--- config.mk ---
export PLATFORM = asap7
export DESIGN_NAME = i2c_cfg_seq
export DESIGN_NICKNAME = d
export VERILOG_FILES = /design/src/rtl/i2c_cfg_seq.sv
export SDC_FILE = /design/constraint.sdc
export NUM_CORES = 1
export LEC_CHECK = 0
export ABC_AREA = 1
export ABC_CLOCK_PERIOD_IN_PS = 1079
export BUFFER_PORTS_ARGS = -buffer_cell BUFx4_ASAP7_75t_R
export CAP_MARGIN = 10
export CORE_AREA = 1 1 16.3 16.5
export CORNER = WC
export CTS_CLUSTER_DIAMETER = 50
export CTS_CLUSTER_SIZE = 20
export DETAILED_ROUTE_END_ITERATION = 7
export DIE_AREA = 0 0 17.3 17.5
export HOLD_SLACK_MARGIN = 6.0
export PLACE_DENSITY = 0.71
export SYNTH_ARGS = -nofsm -noshare
export SYNTH_HDL_FRONTEND = slang
export SYNTH_SLANG_ARGS = --single-unit
--- constraint.sdc ---
# times in ps, capacitances in fF
create_clock -name sys_clk_50mhz -period 1079 [get_ports sys_clk_50mhz]
set_clock_uncertainty 15 [all_clocks]
set_input_delay 0 -clock sys_clk_50mhz [delete_from_list [all_inputs] [get_ports sys_clk_50mhz]]
set_output_delay 0 -clock sys_clk_50mhz [all_outputs]
set_load 2 [all_outputs]
--- src/rtl/i2c_cfg_seq.sv ---
// rtl/i2c_cfg_seq.sv - table-driven I2C register initialisation sequencer
// Walks a (reg, data) table, issuing a write (and optional readback) per entry with retries.
module i2c_cfg_seq #(
  parameter logic [7:0] DEV_ADDR   = 8'hBA,
  parameter int         TBL_AW     = 6,
  parameter int         PWRUP_CYC  = 50,
  parameter int         DELAY_UNIT = 50000,
  parameter int         MAX_RETRY  = 3,
  parameter int         VERIFY     = 1
) (
  input  logic              sys_clk_50mhz,
  input  logic              reset_n,
  input  logic              start,
  output logic [TBL_AW-1:0] tbl_addr,
  input  logic [23:0]       tbl_data,
  output logic              cmd_valid,
  input  logic              cmd_ready,
  output logic              cmd_wr,
  output logic [7:0]        cmd_dev,
  output logic [7:0]        cmd_reg,
  output logic [15:0]       cmd_wdata,
  input  logic              rsp_valid,
  input  logic              rsp_nack,
  input  logic [15:0]       rsp_rdata,
  output logic              busy,
  output logic              cfg_done,
  output logic              cfg_err,
  output logic [TBL_AW-1:0] err_index,
  output logic [TBL_AW:0]   entry_cnt
);

  typedef enum logic [3:0] {
    IDLE, PWRUP, FETCH, DECODE, ISSUE_WR, WAIT_WR,
    ISSUE_RD, WAIT_RD, CHECK, DELAY, DONE, ERROR
  } state_t;

  localparam logic [TBL_AW-1:0] IDX_LAST = '1;
  localparam logic [TBL_AW-1:0] IDX_ONE  = 1;
  localparam logic [TBL_AW:0]   CNT_ONE  = 1;

  state_t              state_q, state_d;
  logic [TBL_AW-1:0]   idx_q, idx_d;
  logic [7:0]          retry_q, retry_d;
  logic [16:0]         ucnt_q, ucnt_d;
  logic [15:0]         tick_q, tick_d;
  logic [15:0]         ent_data_q, ent_data_d;
  logic [15:0]         rdata_q, rdata_d;
  logic                cmd_valid_q, cmd_valid_d;
  logic                cmd_wr_q, cmd_wr_d;
  logic [7:0]          cmd_reg_q, cmd_reg_d;
  logic [15:0]         cmd_wdata_q, cmd_wdata_d;
  logic                busy_q, busy_d;
  logic                cfg_done_q, cfg_done_d;
  logic                cfg_err_q, cfg_err_d;
  logic [TBL_AW-1:0]   err_index_q, err_index_d;
  logic [TBL_AW:0]     entry_cnt_q, entry_cnt_d;
  logic                do_complete, do_fail;

  always_comb begin
    state_d     = state_q;
    idx_d       = idx_q;
    retry_d     = retry_q;
    ucnt_d      = ucnt_q;
    tick_d      = tick_q;
    ent_data_d  = ent_data_q;
    rdata_d     = rdata_q;
    cmd_valid_d = cmd_valid_q;
    cmd_wr_d    = cmd_wr_q;
    cmd_reg_d   = cmd_reg_q;
    cmd_wdata_d = cmd_wdata_q;
    busy_d      = busy_q;
    cfg_done_d  = cfg_done_q;
    cfg_err_d   = cfg_err_q;
    err_index_d = err_index_q;
    entry_cnt_d = entry_cnt_q;
    do_complete = 1'b0;
    do_fail     = 1'b0;

    case (state_q)
      IDLE, DONE, ERROR: begin
        if (start) begin
          cfg_done_d  = 1'b0;
          cfg_err_d   = 1'b0;
          err_index_d = '0;
          entry_cnt_d = '0;
          idx_d       = '0;
          retry_d     = '0;
          ucnt_d      = '0;
          busy_d      = 1'b1;
          state_d     = PWRUP;
        end
      end
      PWRUP: begin
        if (ucnt_q == 17'(PWRUP_CYC - 1)) begin
          ucnt_d  = '0;
          state_d = FETCH;
        end else begin
          ucnt_d = ucnt_q + 17'd1;
        end
      end
      FETCH: state_d = DECODE;
      // tbl_data has settled by now: tbl_addr was stable through the FETCH clock
      DECODE: begin
        ent_data_d = tbl_data[15:0];
        if (tbl_data[23:16] == 8'hFF) begin
          state_d    = DONE;
          cfg_done_d = 1'b1;
          busy_d     = 1'b0;
        end else if (tbl_data[23:16] == 8'hFE) begin
          if (tbl_data[15:0] == 16'd0) begin
            do_complete = 1'b1;
          end else begin
            ucnt_d  = '0;
            tick_d  = '0;
            state_d = DELAY;
          end
        end else begin
          cmd_valid_d = 1'b1;
          cmd_wr_d    = 1'b1;
          cmd_reg_d   = tbl_data[23:16];
          cmd_wdata_d = tbl_data[15:0];
          state_d     = ISSUE_WR;
        end
      end
      ISSUE_WR: begin
        if (cmd_ready) begin
          cmd_valid_d = 1'b0;
          state_d     = WAIT_WR;
        end
      end
      WAIT_WR: begin
        if (rsp_valid) begin
          if (rsp_nack) begin
            do_fail = 1'b1;
          end else if (VERIFY != 0) begin
            cmd_valid_d = 1'b1;
            cmd_wr_d    = 1'b0;
            state_d     = ISSUE_RD;
          end else begin
            do_complete = 1'b1;
          end
        end
      end
      ISSUE_RD: begin
        if (cmd_ready) begin
          cmd_valid_d = 1'b0;
          state_d     = WAIT_RD;
        end
      end
      WAIT_RD: begin
        if (rsp_valid) begin
          if (rsp_nack) begin
            do_fail = 1'b1;
          end else begin
            rdata_d = rsp_rdata;
            state_d = CHECK;
          end
        end
      end
      CHECK: begin
        if (rdata_q == ent_data_q) do_complete = 1'b1;
        else                       do_fail     = 1'b1;
      end
      DELAY: begin
        if (ucnt_q == 17'(DELAY_UNIT - 1)) begin
          ucnt_d = '0;
          if (tick_q == ent_data_q - 16'd1) do_complete = 1'b1;
          else                              tick_d = tick_q + 16'd1;
        end else begin
          ucnt_d = ucnt_q + 17'd1;
        end
      end
      default: state_d = IDLE;
    endcase

    // A retry rewrites the same entry; cmd_reg/cmd_wdata still hold it
    if (do_fail) begin
      if (retry_q < 8'(MAX_RETRY)) begin
        retry_d     = retry_q + 8'd1;
        cmd_valid_d = 1'b1;
        cmd_wr_d    = 1'b1;
        state_d     = ISSUE_WR;
      end else begin
        cfg_err_d   = 1'b1;
        err_index_d = idx_q;
        busy_d      = 1'b0;
        state_d     = ERROR;
      end
    end

    if (do_complete) begin
      entry_cnt_d = entry_cnt_q + CNT_ONE;
      retry_d     = '0;
      if (idx_q == IDX_LAST) begin
        cfg_done_d = 1'b1;
        busy_d     = 1'b0;
        state_d    = DONE;
      end else begin
        idx_d   = idx_q + IDX_ONE;
        state_d = FETCH;
      end
    end
  end

  always_ff @(posedge sys_clk_50mhz or negedge reset_n) begin
    if (!reset_n) begin
      state_q     <= IDLE;
      idx_q       <= '0;
      retry_q     <= '0;
      ucnt_q      <= '0;
      tick_q      <= '0;
      ent_data_q  <= '0;
      rdata_q     <= '0;
      cmd_valid_q <= 1'b0;
      cmd_wr_q    <= 1'b0;
      cmd_reg_q   <= '0;
      cmd_wdata_q <= '0;
      busy_q      <= 1'b0;
      cfg_done_q  <= 1'b0;
      cfg_err_q   <= 1'b0;
      err_index_q <= '0;
      entry_cnt_q <= '0;
    end else begin
      state_q     <= state_d;
      idx_q       <= idx_d;
      retry_q     <= retry_d;
      ucnt_q      <= ucnt_d;
      tick_q      <= tick_d;
      ent_data_q  <= ent_data_d;
      rdata_q     <= rdata_d;
      cmd_valid_q <= cmd_valid_d;
      cmd_wr_q    <= cmd_wr_d;
      cmd_reg_q   <= cmd_reg_d;
      cmd_wdata_q <= cmd_wdata_d;
      busy_q      <= busy_d;
      cfg_done_q  <= cfg_done_d;
      cfg_err_q   <= cfg_err_d;
      err_index_q <= err_index_d;
      entry_cnt_q <= entry_cnt_d;
    end
  end

  assign tbl_addr  = idx_q;
  assign cmd_valid = cmd_valid_q;
  assign cmd_wr    = cmd_wr_q;
  assign cmd_dev   = DEV_ADDR;
  assign cmd_reg   = cmd_reg_q;
  assign cmd_wdata = cmd_wdata_q;
  assign busy      = busy_q;
  assign cfg_done  = cfg_done_q;
  assign cfg_err   = cfg_err_q;
  assign err_index = err_index_q;
  assign entry_cnt = entry_cnt_q;

endmodule
--- asap7_excerpts/config.mk ---
# From asap7/config.mk (excerpt)
# A value set with ?= is a default, which the design's own settings replace.
export DONT_USE_CELLS          = *x1p*_ASAP7* *xp*_ASAP7*
export DONT_USE_CELLS          += SDF* ICG*
export MIN_ROUTING_LAYER       ?= M2
export MIN_CLK_ROUTING_LAYER   ?= M4
export MAX_ROUTING_LAYER       ?= M7
--- asap7_excerpts/tech.lef ---
# From asap7/lef/asap7_tech_1x_201209.lef (excerpt)
LAYER M2
  TYPE ROUTING ;
  DIRECTION HORIZONTAL ;
  WIDTH 0.018 ;
  PITCH 0.045 0.036 ;
END M2
LAYER M3
  TYPE ROUTING ;
  DIRECTION VERTICAL ;
  PITCH 0.036 ;
  WIDTH 0.018 ;
END M3
LAYER M4
  TYPE ROUTING ;
  DIRECTION HORIZONTAL ;
  PITCH 0.048 ;
  WIDTH 0.024 ;
END M4
LAYER M5
  TYPE ROUTING ;
  DIRECTION VERTICAL ;
  PITCH 0.048 ;
  WIDTH 0.024 ;
END M5
LAYER M6
  TYPE ROUTING ;
  DIRECTION HORIZONTAL ;
  PITCH 0.064 ;
  WIDTH 0.032 ;
END M6
LAYER M7
  TYPE ROUTING ;
  DIRECTION VERTICAL ;
  PITCH 0.064 ;
  WIDTH 0.032 ;
  TYPE ROUTING ;
  DIRECTION VERTICAL ;
END M7
# From asap7/lef/asap7sc7p5t_28_R_1x_220121a.lef (excerpt)
SITE asap7sc7p5t
  CLASS CORE ;
  SIZE 0.054 BY 0.270 ;
END asap7sc7p5t
--- asap7_excerpts/setRC.tcl ---
# From asap7/setRC.tcl (excerpt)
# kohm/um and fF/um, for estimates until the routed wires are extracted.
set_layer_rc -layer M2 -resistance 4.62311E-02 -capacitance 1.84542E-01
set_layer_rc -layer M3 -resistance 3.63251E-02 -capacitance 1.53955E-01
set_layer_rc -layer M4 -resistance 2.03083E-02 -capacitance 1.89434E-01
set_layer_rc -layer M5 -resistance 1.93005E-02 -capacitance 1.71593E-01
set_layer_rc -layer M6 -resistance 1.18619E-02 -capacitance 1.76146E-01
set_layer_rc -layer M7 -resistance 1.25311E-02 -capacitance 1.47030E-01
set_wire_rc -signal -resistance 3.23151E-02 -capacitance 1.73323E-01
set_wire_rc -clock -resistance 5.13971E-02 -capacitance 1.44549E-01
--- asap7_excerpts/cells.lib ---
/* An excerpt, not the whole library; the values are those that the flow read. It holds, for a
   selection of cell families, the type with the most total area after synthesis. It also covers
   part of the worst setup path after synthesis. Some of that path's arcs have their delay table, in
   full. The other tables are samples, cut to their first index points. Units and nominal
   conditions, the same in each file, are given once. Everything else is left out. */
/* asap7/lib/NLDM/asap7sc7p5t_AO_RVT_SS_nldm_211120.lib.gz */
library (asap7sc7p5t_AO_RVT_SS_nldm_211120) {
  delay_model : table_lookup;
  capacitive_load_unit (1,ff);
  leakage_power_unit : "1pW";
  time_unit : "1ps";
  voltage_unit : "1V";
  nom_temperature : 100;
  nom_voltage : 0.63;
  operating_conditions (PVT_0P63V_100C) {
    process : 1;
    temperature : 100;
    voltage : 0.63;
  }
  cell (AO21x1_ASAP7_75t_R) {
    area : 0.08748;
    leakage_power () {
      value : 1595.57;
    }
    pin (Y) {
      direction : output;
      function : "(A1 * A2) + (B)";
    }
    pin (A1) {
      direction : input;
      capacitance : 0.514506;
    }
    pin (A2) {
      direction : input;
      capacitance : 0.528252;
    }
    pin (B) {
      direction : input;
      capacitance : 0.529141;
    }
  }
}
/* asap7/lib/NLDM/asap7sc7p5t_OA_RVT_SS_nldm_211120.lib.gz */
library (asap7sc7p5t_OA_RVT_SS_nldm_211120) {
  cell (OAI21x1_ASAP7_75t_R) {
    area : 0.11664;
    leakage_power () {
      value : 1909.21;
    }
    pin (Y) {
      direction : output;
      function : "(!A1 * !A2) + (!B)";
    }
    pin (A1) {
      direction : input;
      capacitance : 1.02824;
    }
    pin (A2) {
      direction : input;
      capacitance : 0.874367;
    }
    pin (B) {
      direction : input;
      capacitance : 1.16756;
    }
  }
}
/* asap7/lib/NLDM/asap7sc7p5t_SEQ_RVT_SS_nldm_220123.lib */
library (asap7sc7p5t_SEQ_RVT_SS_nldm_220123) {
  lu_table_template (delay_template_7x7) {
    variable_1 : input_net_transition;
    variable_2 : total_output_net_capacitance;
  }
  power_lut_template (passive_power_template_7x1) {
    variable_1 : input_transition_time;
  }
  cell (DFFASRHQNx1_ASAP7_75t_R) {
    area : 0.37908;
    leakage_power () {
      value : 4004.39;
    }
    pin (QN) {
      direction : output;
      function : "IQN";
      timing () {
        related_pin : "CLK";
        timing_sense : non_unate;
        timing_type : rising_edge;
        cell_fall (delay_template_7x7) {
          index_1 ("5, 10, 20, 40, 80, 160, 320");
          index_2 ("0.72, 1.44, 2.88, 5.76, 11.52, 23.04, 46.08");
          values ( \
            "80.3453, 89.6984, 103.894, 124.444, 157.11, 215.258, 327.35", \
            "82.1774, 91.5516, 105.75, 126.286, 158.988, 217.08, 329.112", \
            "85.879, 95.2297, 109.433, 129.978, 162.66, 220.817, 332.963", \
            "92.7843, 102.134, 116.347, 136.878, 169.595, 227.733, 339.94", \
            "103.8, 113.186, 127.4, 147.952, 180.674, 238.76, 350.848", \
            "119.48, 128.851, 143.06, 163.615, 196.357, 254.443, 366.515", \
            "141.763, 151.05, 165.217, 185.76, 218.484, 276.574, 388.898" \
          );
        }
      }
    }
    pin (CLK) {
      direction : input;
      capacitance : 0.433982;
      internal_power () {
        when : "(!D * !RESETN * !SETN * !QN)";
        rise_power (passive_power_template_7x1) {
          index_1 ("5, 10");
          values ( \
            "0.212268, 0.210696" \
          );
        }
      }
    }
    pin (D) {
      direction : input;
      capacitance : 0.527811;
    }
    pin (RESETN) {
      direction : input;
      capacitance : 0.704025;
    }
    pin (SETN) {
      direction : input;
      capacitance : 1.02641;
    }
    ff (IQN,IQNN) {
      clear : "!SETN";
      clocked_on : "CLK";
      next_state : "!D";
      preset : "!RESETN";
    }
  }
}
/* asap7/lib/NLDM/asap7sc7p5t_SIMPLE_RVT_SS_nldm_211120.lib.gz */
library (asap7sc7p5t_SIMPLE_RVT_SS_nldm_211120) {
  lu_table_template (delay_template_7x7_x1) {
    variable_1 : input_net_transition;
    variable_2 : total_output_net_capacitance;
  }
  cell (NAND2x2_ASAP7_75t_R) {
    area : 0.1458;
    pin (Y) {
      direction : output;
      function : "(!A) + (!B)";
      timing () {
        related_pin : "B";
        timing_sense : negative_unate;
        timing_type : combinational;
        cell_fall (delay_template_7x7_x1) {
          index_1 ("5, 10, 20, 40, 80, 160, 320");
          index_2 ("1.44, 2.88, 5.76, 11.52, 23.04, 46.08, 92.16");
          values ( \
            "9.21725, 12.5291, 18.8597, 31.5327, 56.8302, 107.383, 208.435", \
            "10.9259, 14.2181, 20.6181, 33.2933, 58.5774, 109.14, 210.276", \
            "13.8464, 17.4987, 23.9014, 36.5206, 61.8647, 112.314, 213.24", \
            "17.7914, 22.8616, 30.7435, 43.6297, 68.6859, 118.899, 220.046", \
            "22.7876, 29.7979, 40.5806, 56.8389, 82.6323, 133.082, 233.875", \
            "28.6457, 38.2814, 53.3869, 76.0284, 109.18, 160.204, 261.808", \
            "35.0724, 48.1338, 69.0959, 100.11, 145.149, 214.26, 319.426" \
          );
        }
      }
    }
    pin (A) {
      direction : input;
      capacitance : 1.79122;
    }
    pin (B) {
      direction : input;
      capacitance : 1.91095;
    }
  }
  cell (NOR2x1_ASAP7_75t_R) {
    area : 0.08748;
    leakage_power () {
      value : 1352.53;
    }
    pin (Y) {
      direction : output;
      function : "(!A * !B)";
    }
    pin (A) {
      direction : input;
      capacitance : 0.940205;
    }
    pin (B) {
      direction : input;
      capacitance : 0.955654;
    }
  }
  cell (NOR3x1_ASAP7_75t_R) {
    area : 0.16038;
    pin (Y) {
      direction : output;
      function : "(!A * !B * !C)";
      timing () {
        related_pin : "C";
        timing_sense : negative_unate;
        timing_type : combinational;
        cell_fall (delay_template_7x7_x1) {
          index_1 ("5, 10, 20, 40, 80, 160, 320");
          index_2 ("0.72, 1.44, 2.88, 5.76, 11.52, 23.04, 46.08");
          values ( \
            "15.7691, 19.5935, 26.9731, 41.3043, 69.4832, 125.443, 237.077", \
            "17.5891, 21.3952, 28.8048, 43.1635, 71.3573, 127.365, 238.947", \
            "21.1273, 24.9383, 32.3581, 46.7081, 74.9288, 130.758, 242.245", \
            "28.5744, 32.5892, 40.0258, 54.0007, 82.4205, 138.407, 249.68", \
            "39.6988, 45.216, 54.5485, 69.8358, 97.7624, 153.396, 264.805", \
            "55.9695, 63.5235, 76.3218, 96.8361, 129.54, 184.665, 295.663", \
            "80.6099, 90.7924, 107.354, 136.018, 179.993, 247.55, 359.533" \
          );
        }
      }
    }
    pin (A) {
      direction : input;
      capacitance : 1.23665;
    }
    pin (B) {
      direction : input;
      capacitance : 1.19875;
    }
    pin (C) {
      direction : input;
      capacitance : 1.15363;
    }
  }
  cell (XOR2x2_ASAP7_75t_R) {
    area : 0.16038;
    leakage_power () {
      value : 3291.53;
    }
    pin (Y) {
      direction : output;
      function : "(A * !B) + (!A * B)";
    }
    pin (A) {
      direction : input;
      capacitance : 0.847255;
    }
    pin (B) {
      direction : input;
      capacitance : 0.901156;
    }
  }
}
== After elaboration in Yosys (flattened, before gate mapping) ==
Cells that the tools add are included.

* $add $sub $neg: 6
* Order comparisons: 1
* Equal/unequal tests: 34
* Mux-type cells: 87
* Bitwise logic cells: 3
* Reduce and logical (&&, ||, !) cells: 16

{| class="wikitable"
|+ Operators by type and width
! operator !! number
|-
| 17-bit 2-to-1 mux || 6
|-
| 16-bit 2-to-1 mux || 5
|-
| 17-bit case mux with 4 select lines || 1
|-
| 4-bit 2-to-1 mux || 15
|-
| 6-bit 2-to-1 mux || 8
|-
| 8-bit 2-to-1 mux || 5
|-
| 1-bit 2-to-1 mux || 36
|-
| 4-bit case mux with 9 select lines || 1
|-
| 16-bit equality test || 2
|-
| 4-bit != test, second input constant || 8
|-
| 16-bit case mux with 2 select lines || 1
|-
| 7-bit 2-to-1 mux || 3
|-
| 17-bit by 1-bit adder with 17-bit output, second input constant || 1
|-
| 17-bit by 16-bit equality test with 1-bit output, second input constant || 1
|-
| 17-bit by 6-bit equality test with 1-bit output, second input constant || 1
|-
| 16-bit by 1-bit adder with 16-bit output, second input constant || 1
|-
| 4-bit by 3-bit equality test with 1-bit output, second input constant || 4
|-
| 4-bit equality test, second input constant || 4
|-
| 8-bit equality test, second input constant || 2
|-
| 16-bit logical NOT || 1
|-
| 16-bit by 1-bit subtractor with 16-bit output, second input constant || 1
|-
| 2-bit != test, second input constant || 6
|-
| 10-bit AND reduction || 1
|-
| 8-bit by 1-bit adder with 8-bit output, second input constant || 1
|-
| other kinds (20) || 32
|}

* Bits in registers: 125
* Output and inout port bits: 56

== Longest topological paths before layout ==
* Word-level depth: 7
* Gate-level depth with buffers: 15

== Worst setup path after synthesis ==
No wires, ideal clock.

* Path type: reg2reg
* From: register ent_data_q[5]
* To: register entry_cnt_q[0], in the netlist entry_cnt[0]
* Data arrival time: 562.5 ps
* Setup slack: 461.4 ps
* Stages on the path, launching flop included: 14
* Period minus slack after synthesis: 617.6 ps
* Cell sequence: DFFASRHQNx1 > NAND2x1 > NOR2x1 > AND2x2 > INVx1 > NOR2x1 > XOR2x2 > NOR3x1 > INVx2 > NOR2x1 > AOI21x1 > NAND2x2 > BUFx12f > OAI21x1

* Word-level cells in the longest chain between the ends: 7
* Elaborated cells on any way between the ends: 11

{| class="wikitable"
|+ Ends and longest elaborated chain
! what !! RTL line !! RTL
|-
| start: declaration || 46 || <nowiki>logic [15:0] ent_data_q, ent_data_d;</nowiki>
|-
| start signal: assignment || 229 || <nowiki>ent_data_q <= ent_data_d;</nowiki>
|-
| 16-bit by 1-bit subtractor with 16-bit output || 167 || <nowiki>if (tick_q == ent_data_q - 16'd1) do_complete = 1'b1;</nowiki>
|-
| 16-bit equality test || 167 ||
|-
| 1-bit 2-to-1 mux || 167 ||
|-
| 1-bit 2-to-1 mux || 165 || <nowiki>if (ucnt_q == 17'(DELAY_UNIT - 1)) begin</nowiki>
|-
| 1-bit case mux with 3 select lines * || 79 || <nowiki>case (state_q)</nowiki>
|-
| 2-bit nonzero test (no line) || - ||
|-
| 2-bit AND reduction (no line) || - ||
|-
| end signal: assignment || 239 || <nowiki>entry_cnt_q <= entry_cnt_d;</nowiki>
|-
| end: declaration || 56 || <nowiki>logic [TBL_AW:0] entry_cnt_q, entry_cnt_d;</nowiki>
|}

Every way passes the cells marked *; elsewhere a longest branch is shown, timed or not.
A chain may end at the register's enable or synchronous reset.

== Worst setup path after layout ==
* From: register state_q[1]
* To: register cmd_wdata_q[13], in the netlist cmd_wdata[13]

* Word-level cells in the longest chain between the ends: 2

{| class="wikitable"
|+ Ends and longest elaborated chain
! what !! RTL line !! RTL
|-
| start: declaration || 41 || <nowiki>state_t state_q, state_d;</nowiki>
|-
| start signal: assignment || 224 || <nowiki>state_q <= state_d;</nowiki>
|-
| 4-bit by 2-bit equality test with 1-bit output || 79 ||
|-
| 3-bit AND reduction (no line) || - ||
|-
| end signal: assignment || 234 || <nowiki>cmd_wdata_q <= cmd_wdata_d;</nowiki>
|-
| end: declaration || 51 || <nowiki>logic [15:0] cmd_wdata_q, cmd_wdata_d;</nowiki>
|}

No other way between the ends.

== Cells and area after synthesis, for the excerpt's cell types ==
{| class="wikitable"
|+ Cells by type
! library cell !! number !! area (um2)
|-
| DFFASRHQNx1 || 125 || 47.385
|-
| NOR2x1 || 116 || 10.148
|-
| AO21x1 || 85 || 7.436
|-
| OAI21x1 || 59 || 6.882
|-
| XOR2x2 || 42 || 6.736
|-
| NOR3x1 || 6 || 0.962
|-
| NAND2x2 || 3 || 0.437
|-
| types not in the excerpt (26) || 404 || 34.861
|-
| total || 840 || 114.847
|}

== Slew, load and delay along the worst setup path after synthesis ==
No wires, ideal clock.

* Path type: reg2reg
* Clock arrival at the launching flip-flop: 0.0 ps

{| class="wikitable"
|+ Arc by arc
! library cell !! timing arc !! edges !! input slew (ps) !! fanout !! output load (fF) !! arc delay (ps)
|-
| DFFASRHQNx1 || CLK->QN || rise->fall || 0.0 || 5 || 4.02 || 110.2
|-
| NAND2x1 || B->Y || fall->rise || 70.8 || 2 || 2.67 || 47.7
|-
| NOR2x1 || A->Y || rise->fall || 56.6 || 3 || 2.90 || 41.6
|-
| AND2x2 || B->Y || fall->fall || 44.9 || 2 || 1.46 || 42.3
|-
| INVx1 || A->Y || fall->rise || 16.0 || 1 || 0.91 || 15.1
|-
| NOR2x1 || A->Y || rise->fall || 18.5 || 1 || 0.85 || 17.5
|-
| XOR2x2 || A->Y || fall->rise || 18.0 || 1 || 1.11 || 50.5
|-
| NOR3x1 || C->Y || rise->fall || 17.8 || 2 || 2.31 || 28.7
|-
| INVx2 || A->Y || fall->rise || 37.9 || 1 || 0.91 || 16.1
|-
| NOR2x1 || A->Y || rise->fall || 18.3 || 2 || 1.43 || 20.5
|-
| AOI21x1 || A2->Y || fall->rise || 23.2 || 6 || 6.29 || 55.1
|-
| NAND2x2 || B->Y || rise->fall || 98.7 || 9 || 9.64 || 55.5
|-
| BUFx12f || A->Y || fall->fall || 67.2 || 10 || 8.72 || 44.6
|-
| OAI21x1 || A2->Y || fall->rise || 17.7 || 1 || 0.53 || 17.1
|}

* Data arrival time: 562.5 ps
* Data required time: 1023.8 ps
* Setup slack: 461.4 ps

==> run summary <==
Routed via count = 8,685
Final Hold Viols = 0
Syn_area_per_cell = 0.137 sq um
CTS Root Cell = BUFx4
Drt wl/cell = 1.78 um
Vias in the first global route = 8,401
Hpwl dp = 1590 um
Bufs and invs on worst path = 3
Unique masters post-synth = 33
DRT iter0 DRCs = 165
Remaining antenna violation count = 0
Die Height = 17.5 um
M4 Usage GRT = 2.32%
CTS tree = built
First-pass GRT wire length = 4020 um
Critical R2R Capture = cmd_wdata[13]
Share of cells above drive strength 1 = 35.2%
Critical Path AT = 888 ps
Nets@finish = 1,314
Routed WL = 2480 um
Largest net degree at the start of global routing = 68
CP cell instances = NOR2x1 -> AND2x2 -> INVx1 -> NOR3x1 -> BUFx3 -> NOR2x1 -> AO21x1 -> BUFx2
Worst Path Required = 1179 ps
Worst r2r path cells = 8
Setup Total Neg Slack = 0 ps
Busiest grt layer = M3
Setup slack, reg-to-reg = 291 ps
#FFs+latches synth = 125
Clk sinks = 125
Latest clock arrival within the worst-skew pair = 127 ps
Largest stage delay, worst path = 136 ps
Synth Instances = 840
Num rows = 57
Min-delay src = start
Finished Layout Cells = 1,395
Max Slew Vio Count = 0
Filler instances = 1,143
RSZ-0062 raised after global routing = no
Largest register FFs = 17
Most flops, register = ucnt_q
Maximum clock rate = 1270 MHz
Critical Path End Type = register
Die area = 303 sq um
Global placer's final weighted congestion = 0.580
Async set or reset register ratio after synthesis = 100%
Die X = 17.3 um
Placed Instances = 1,148
Hold Path Sink = retry_q[1]
Total gr overflow = 0
Ports = 102
Outcome = complete, no violations
Fin crit share = 73.1%
Area growth, synth to finish = 32.8%
Worst slew margin = 16.7%
Peak supply drop = 2.24 mV
Start of the worst register-to-register path = state_q[1]
Initial core utilization = 49.0%
Remaining DRCs = 0
Clock transition at path regs = 26 ps
Post-synth top flop = DFFASRHQNx1
Pwr Density = 3690 nW/um^2
Fin Hold WS = 11.4 ps
Max-cap violations = 0
Leak Pwr = 1620 nW
Post-layout power = 0.562 mW
Core area = 234 sq um
DP Area = 131 sq um
CP Class = register to register
CTS Buffer Depth = 2
PortBufs = 93
CTS H-Tree Depth = 4
Grt M3 use = 22.8%
Overall Global Routing Usage = 10.2%
Drt pass-1 iters = 4
Vias per cell = 6.23
Final critical-path required period = 788 ps
Warnings from Yosys = 1
Sequential share of the synthesized area = 41.3%
Final Instance Area = 153 sq um
Cell area after synthesis = 115 sq um
CP top delay family = simple AND/OR/NAND/NOR gates
Slew @ Worst Pin = 267 ps
Hold Path Depth = 5
Slowest CP cell = DFFASRHQNx1
CP Launch Type = register
Hold crit path type = input port to register
CP max FO = 36
CTS Buf Count = 17
Setup violations, final = 0
GRT M2 Usage = 21.4%
CP dominant cell by count = NOR2x1
Ant diodes = 0
routing by layer:
metal / wire, um / part of all wire (%)
M2: 859 / 35
M3: 1350 / 54
M4: 186 / 7.5
M5: 85 / 3.4
M6: 0 / 0
M7: 0 / 0
cell type report:
type / count / area, sq um / area share (%)
Clock buffer: 18 / 3.57 / 2.34
Clock inverter: 14 / 2.55 / 1.67
Inverter: 129 / 5.69 / 3.73
Multi-Input combinational cell: 547 / 58.3 / 38.3
Sequential cell: 125 / 47.4 / 31.1
Tap cell: 114 / 3.32 / 2.18
Tie cell: 133 / 5.82 / 3.81
Timing Repair Buffer: 315 / 25.9 / 16.9
cells in the mapped netlist (16+ instances only):
cell type | count | area share [%]
XOR2x2 | 42 | 5.9
AO21x1 | 85 | 6.5
DFFASRHQNx1 | 125 | 41
NAND2x1 | 70 | 5.3
AND3x1 | 32 | 2.4
AND2x2 | 23 | 1.8
NAND3x1 | 16 | 2.2
XNOR2x2 | 24 | 3.4
BUFx2 | 29 | 1.8
OAI21x1 | 59 | 6.0
INVx1 | 126 | 4.8
NOR2x1 | 116 | 8.8
stage by stage:
step | setup WS, ps | util, %
CTS | 304 | 65.1
global placement | 348 | 55.7
finish | 291 | 65.1
floorplan | 461 | -
detailed placement | 337 | 55.7
global route | 265 | 65.1
logic make-up after synthesis:
logic type	Yosys count	share of synthesized area, %
buffers and inverters	166	7.86
other	2	0.0762
AO/OA/AOI/OAI	182	16.7
XOR/XNOR	68	9.52
flip-flops	125	41.3
AND/OR/NAND/NOR	297	24.5
worst max-delay path by stage:
| stage | cells past startpoint | to | slack, ps | from |
|---|---|---|---|---|
| floorplan | 13 | entry_cnt[0] | 461 | ent_data_q[5] |
| global placement | 13 | tick_q[14] | 348 | state_q[0] |
| detailed placement | 6 | cmd_wdata[11] | 337 | state_q[1] |
| CTS | 8 | cmd_wdata[0] | 304 | state_q[1] |
| global route | 8 | cmd_wdata[13] | 265 | state_q[1] |
| finish | 8 | cmd_wdata[13] | 291 | state_q[1] |
timing repair:
action | in CTS | in global routing
hold endpoints to repair | 130 | 1
setup buffers | 0 | 0
hold buffers | 214 | 1
setup endpoints to repair | 0 | 0
worst min-delay path, cell delays in order:
cell and delay (ps):
BUFx2 20, BUFx4 32, BUFx2 25, NAND2x1 52, AND3x1 46
layout by cell type, fill, tap and decap left out, types with 2 or more instances in the layout:
cell,count
TIEHIx1,130
BUFx10,17
CKINVDCx5p33,4
AO21x1,85
OR4x1,5
XNOR2x2,24
BUFx2,219
INVx1,126
AND2x2,23
AOI211x1,2
AND4x1,14
TIELOx1,3
NAND3x1,16
NOR3x1,6
OA211x2,2
BUFx4,93
NAND2x2,3
BUFx5,2
NOR2x2,2
INVx2,3
OAI22x1,14
AOI21x1,14
DFFASRHQNx1,125
INVx5,6
XOR2x1,2
AND3x1,32
OA21x2,5
NAND2x1,70
NOR2x1,116
OR3x1,9
OAI21x1,59
XOR2x2,42
report_power, final:
part	leakage, nW	internal (mW)	switching (mW)
Combinational	1260	0.146	0.132
Sequential	264	0.131	0.0380
Clock	99.6	0.0612	0.0532
Total	1620	0.338	0.223
Power figures use the tool's default switching activity.
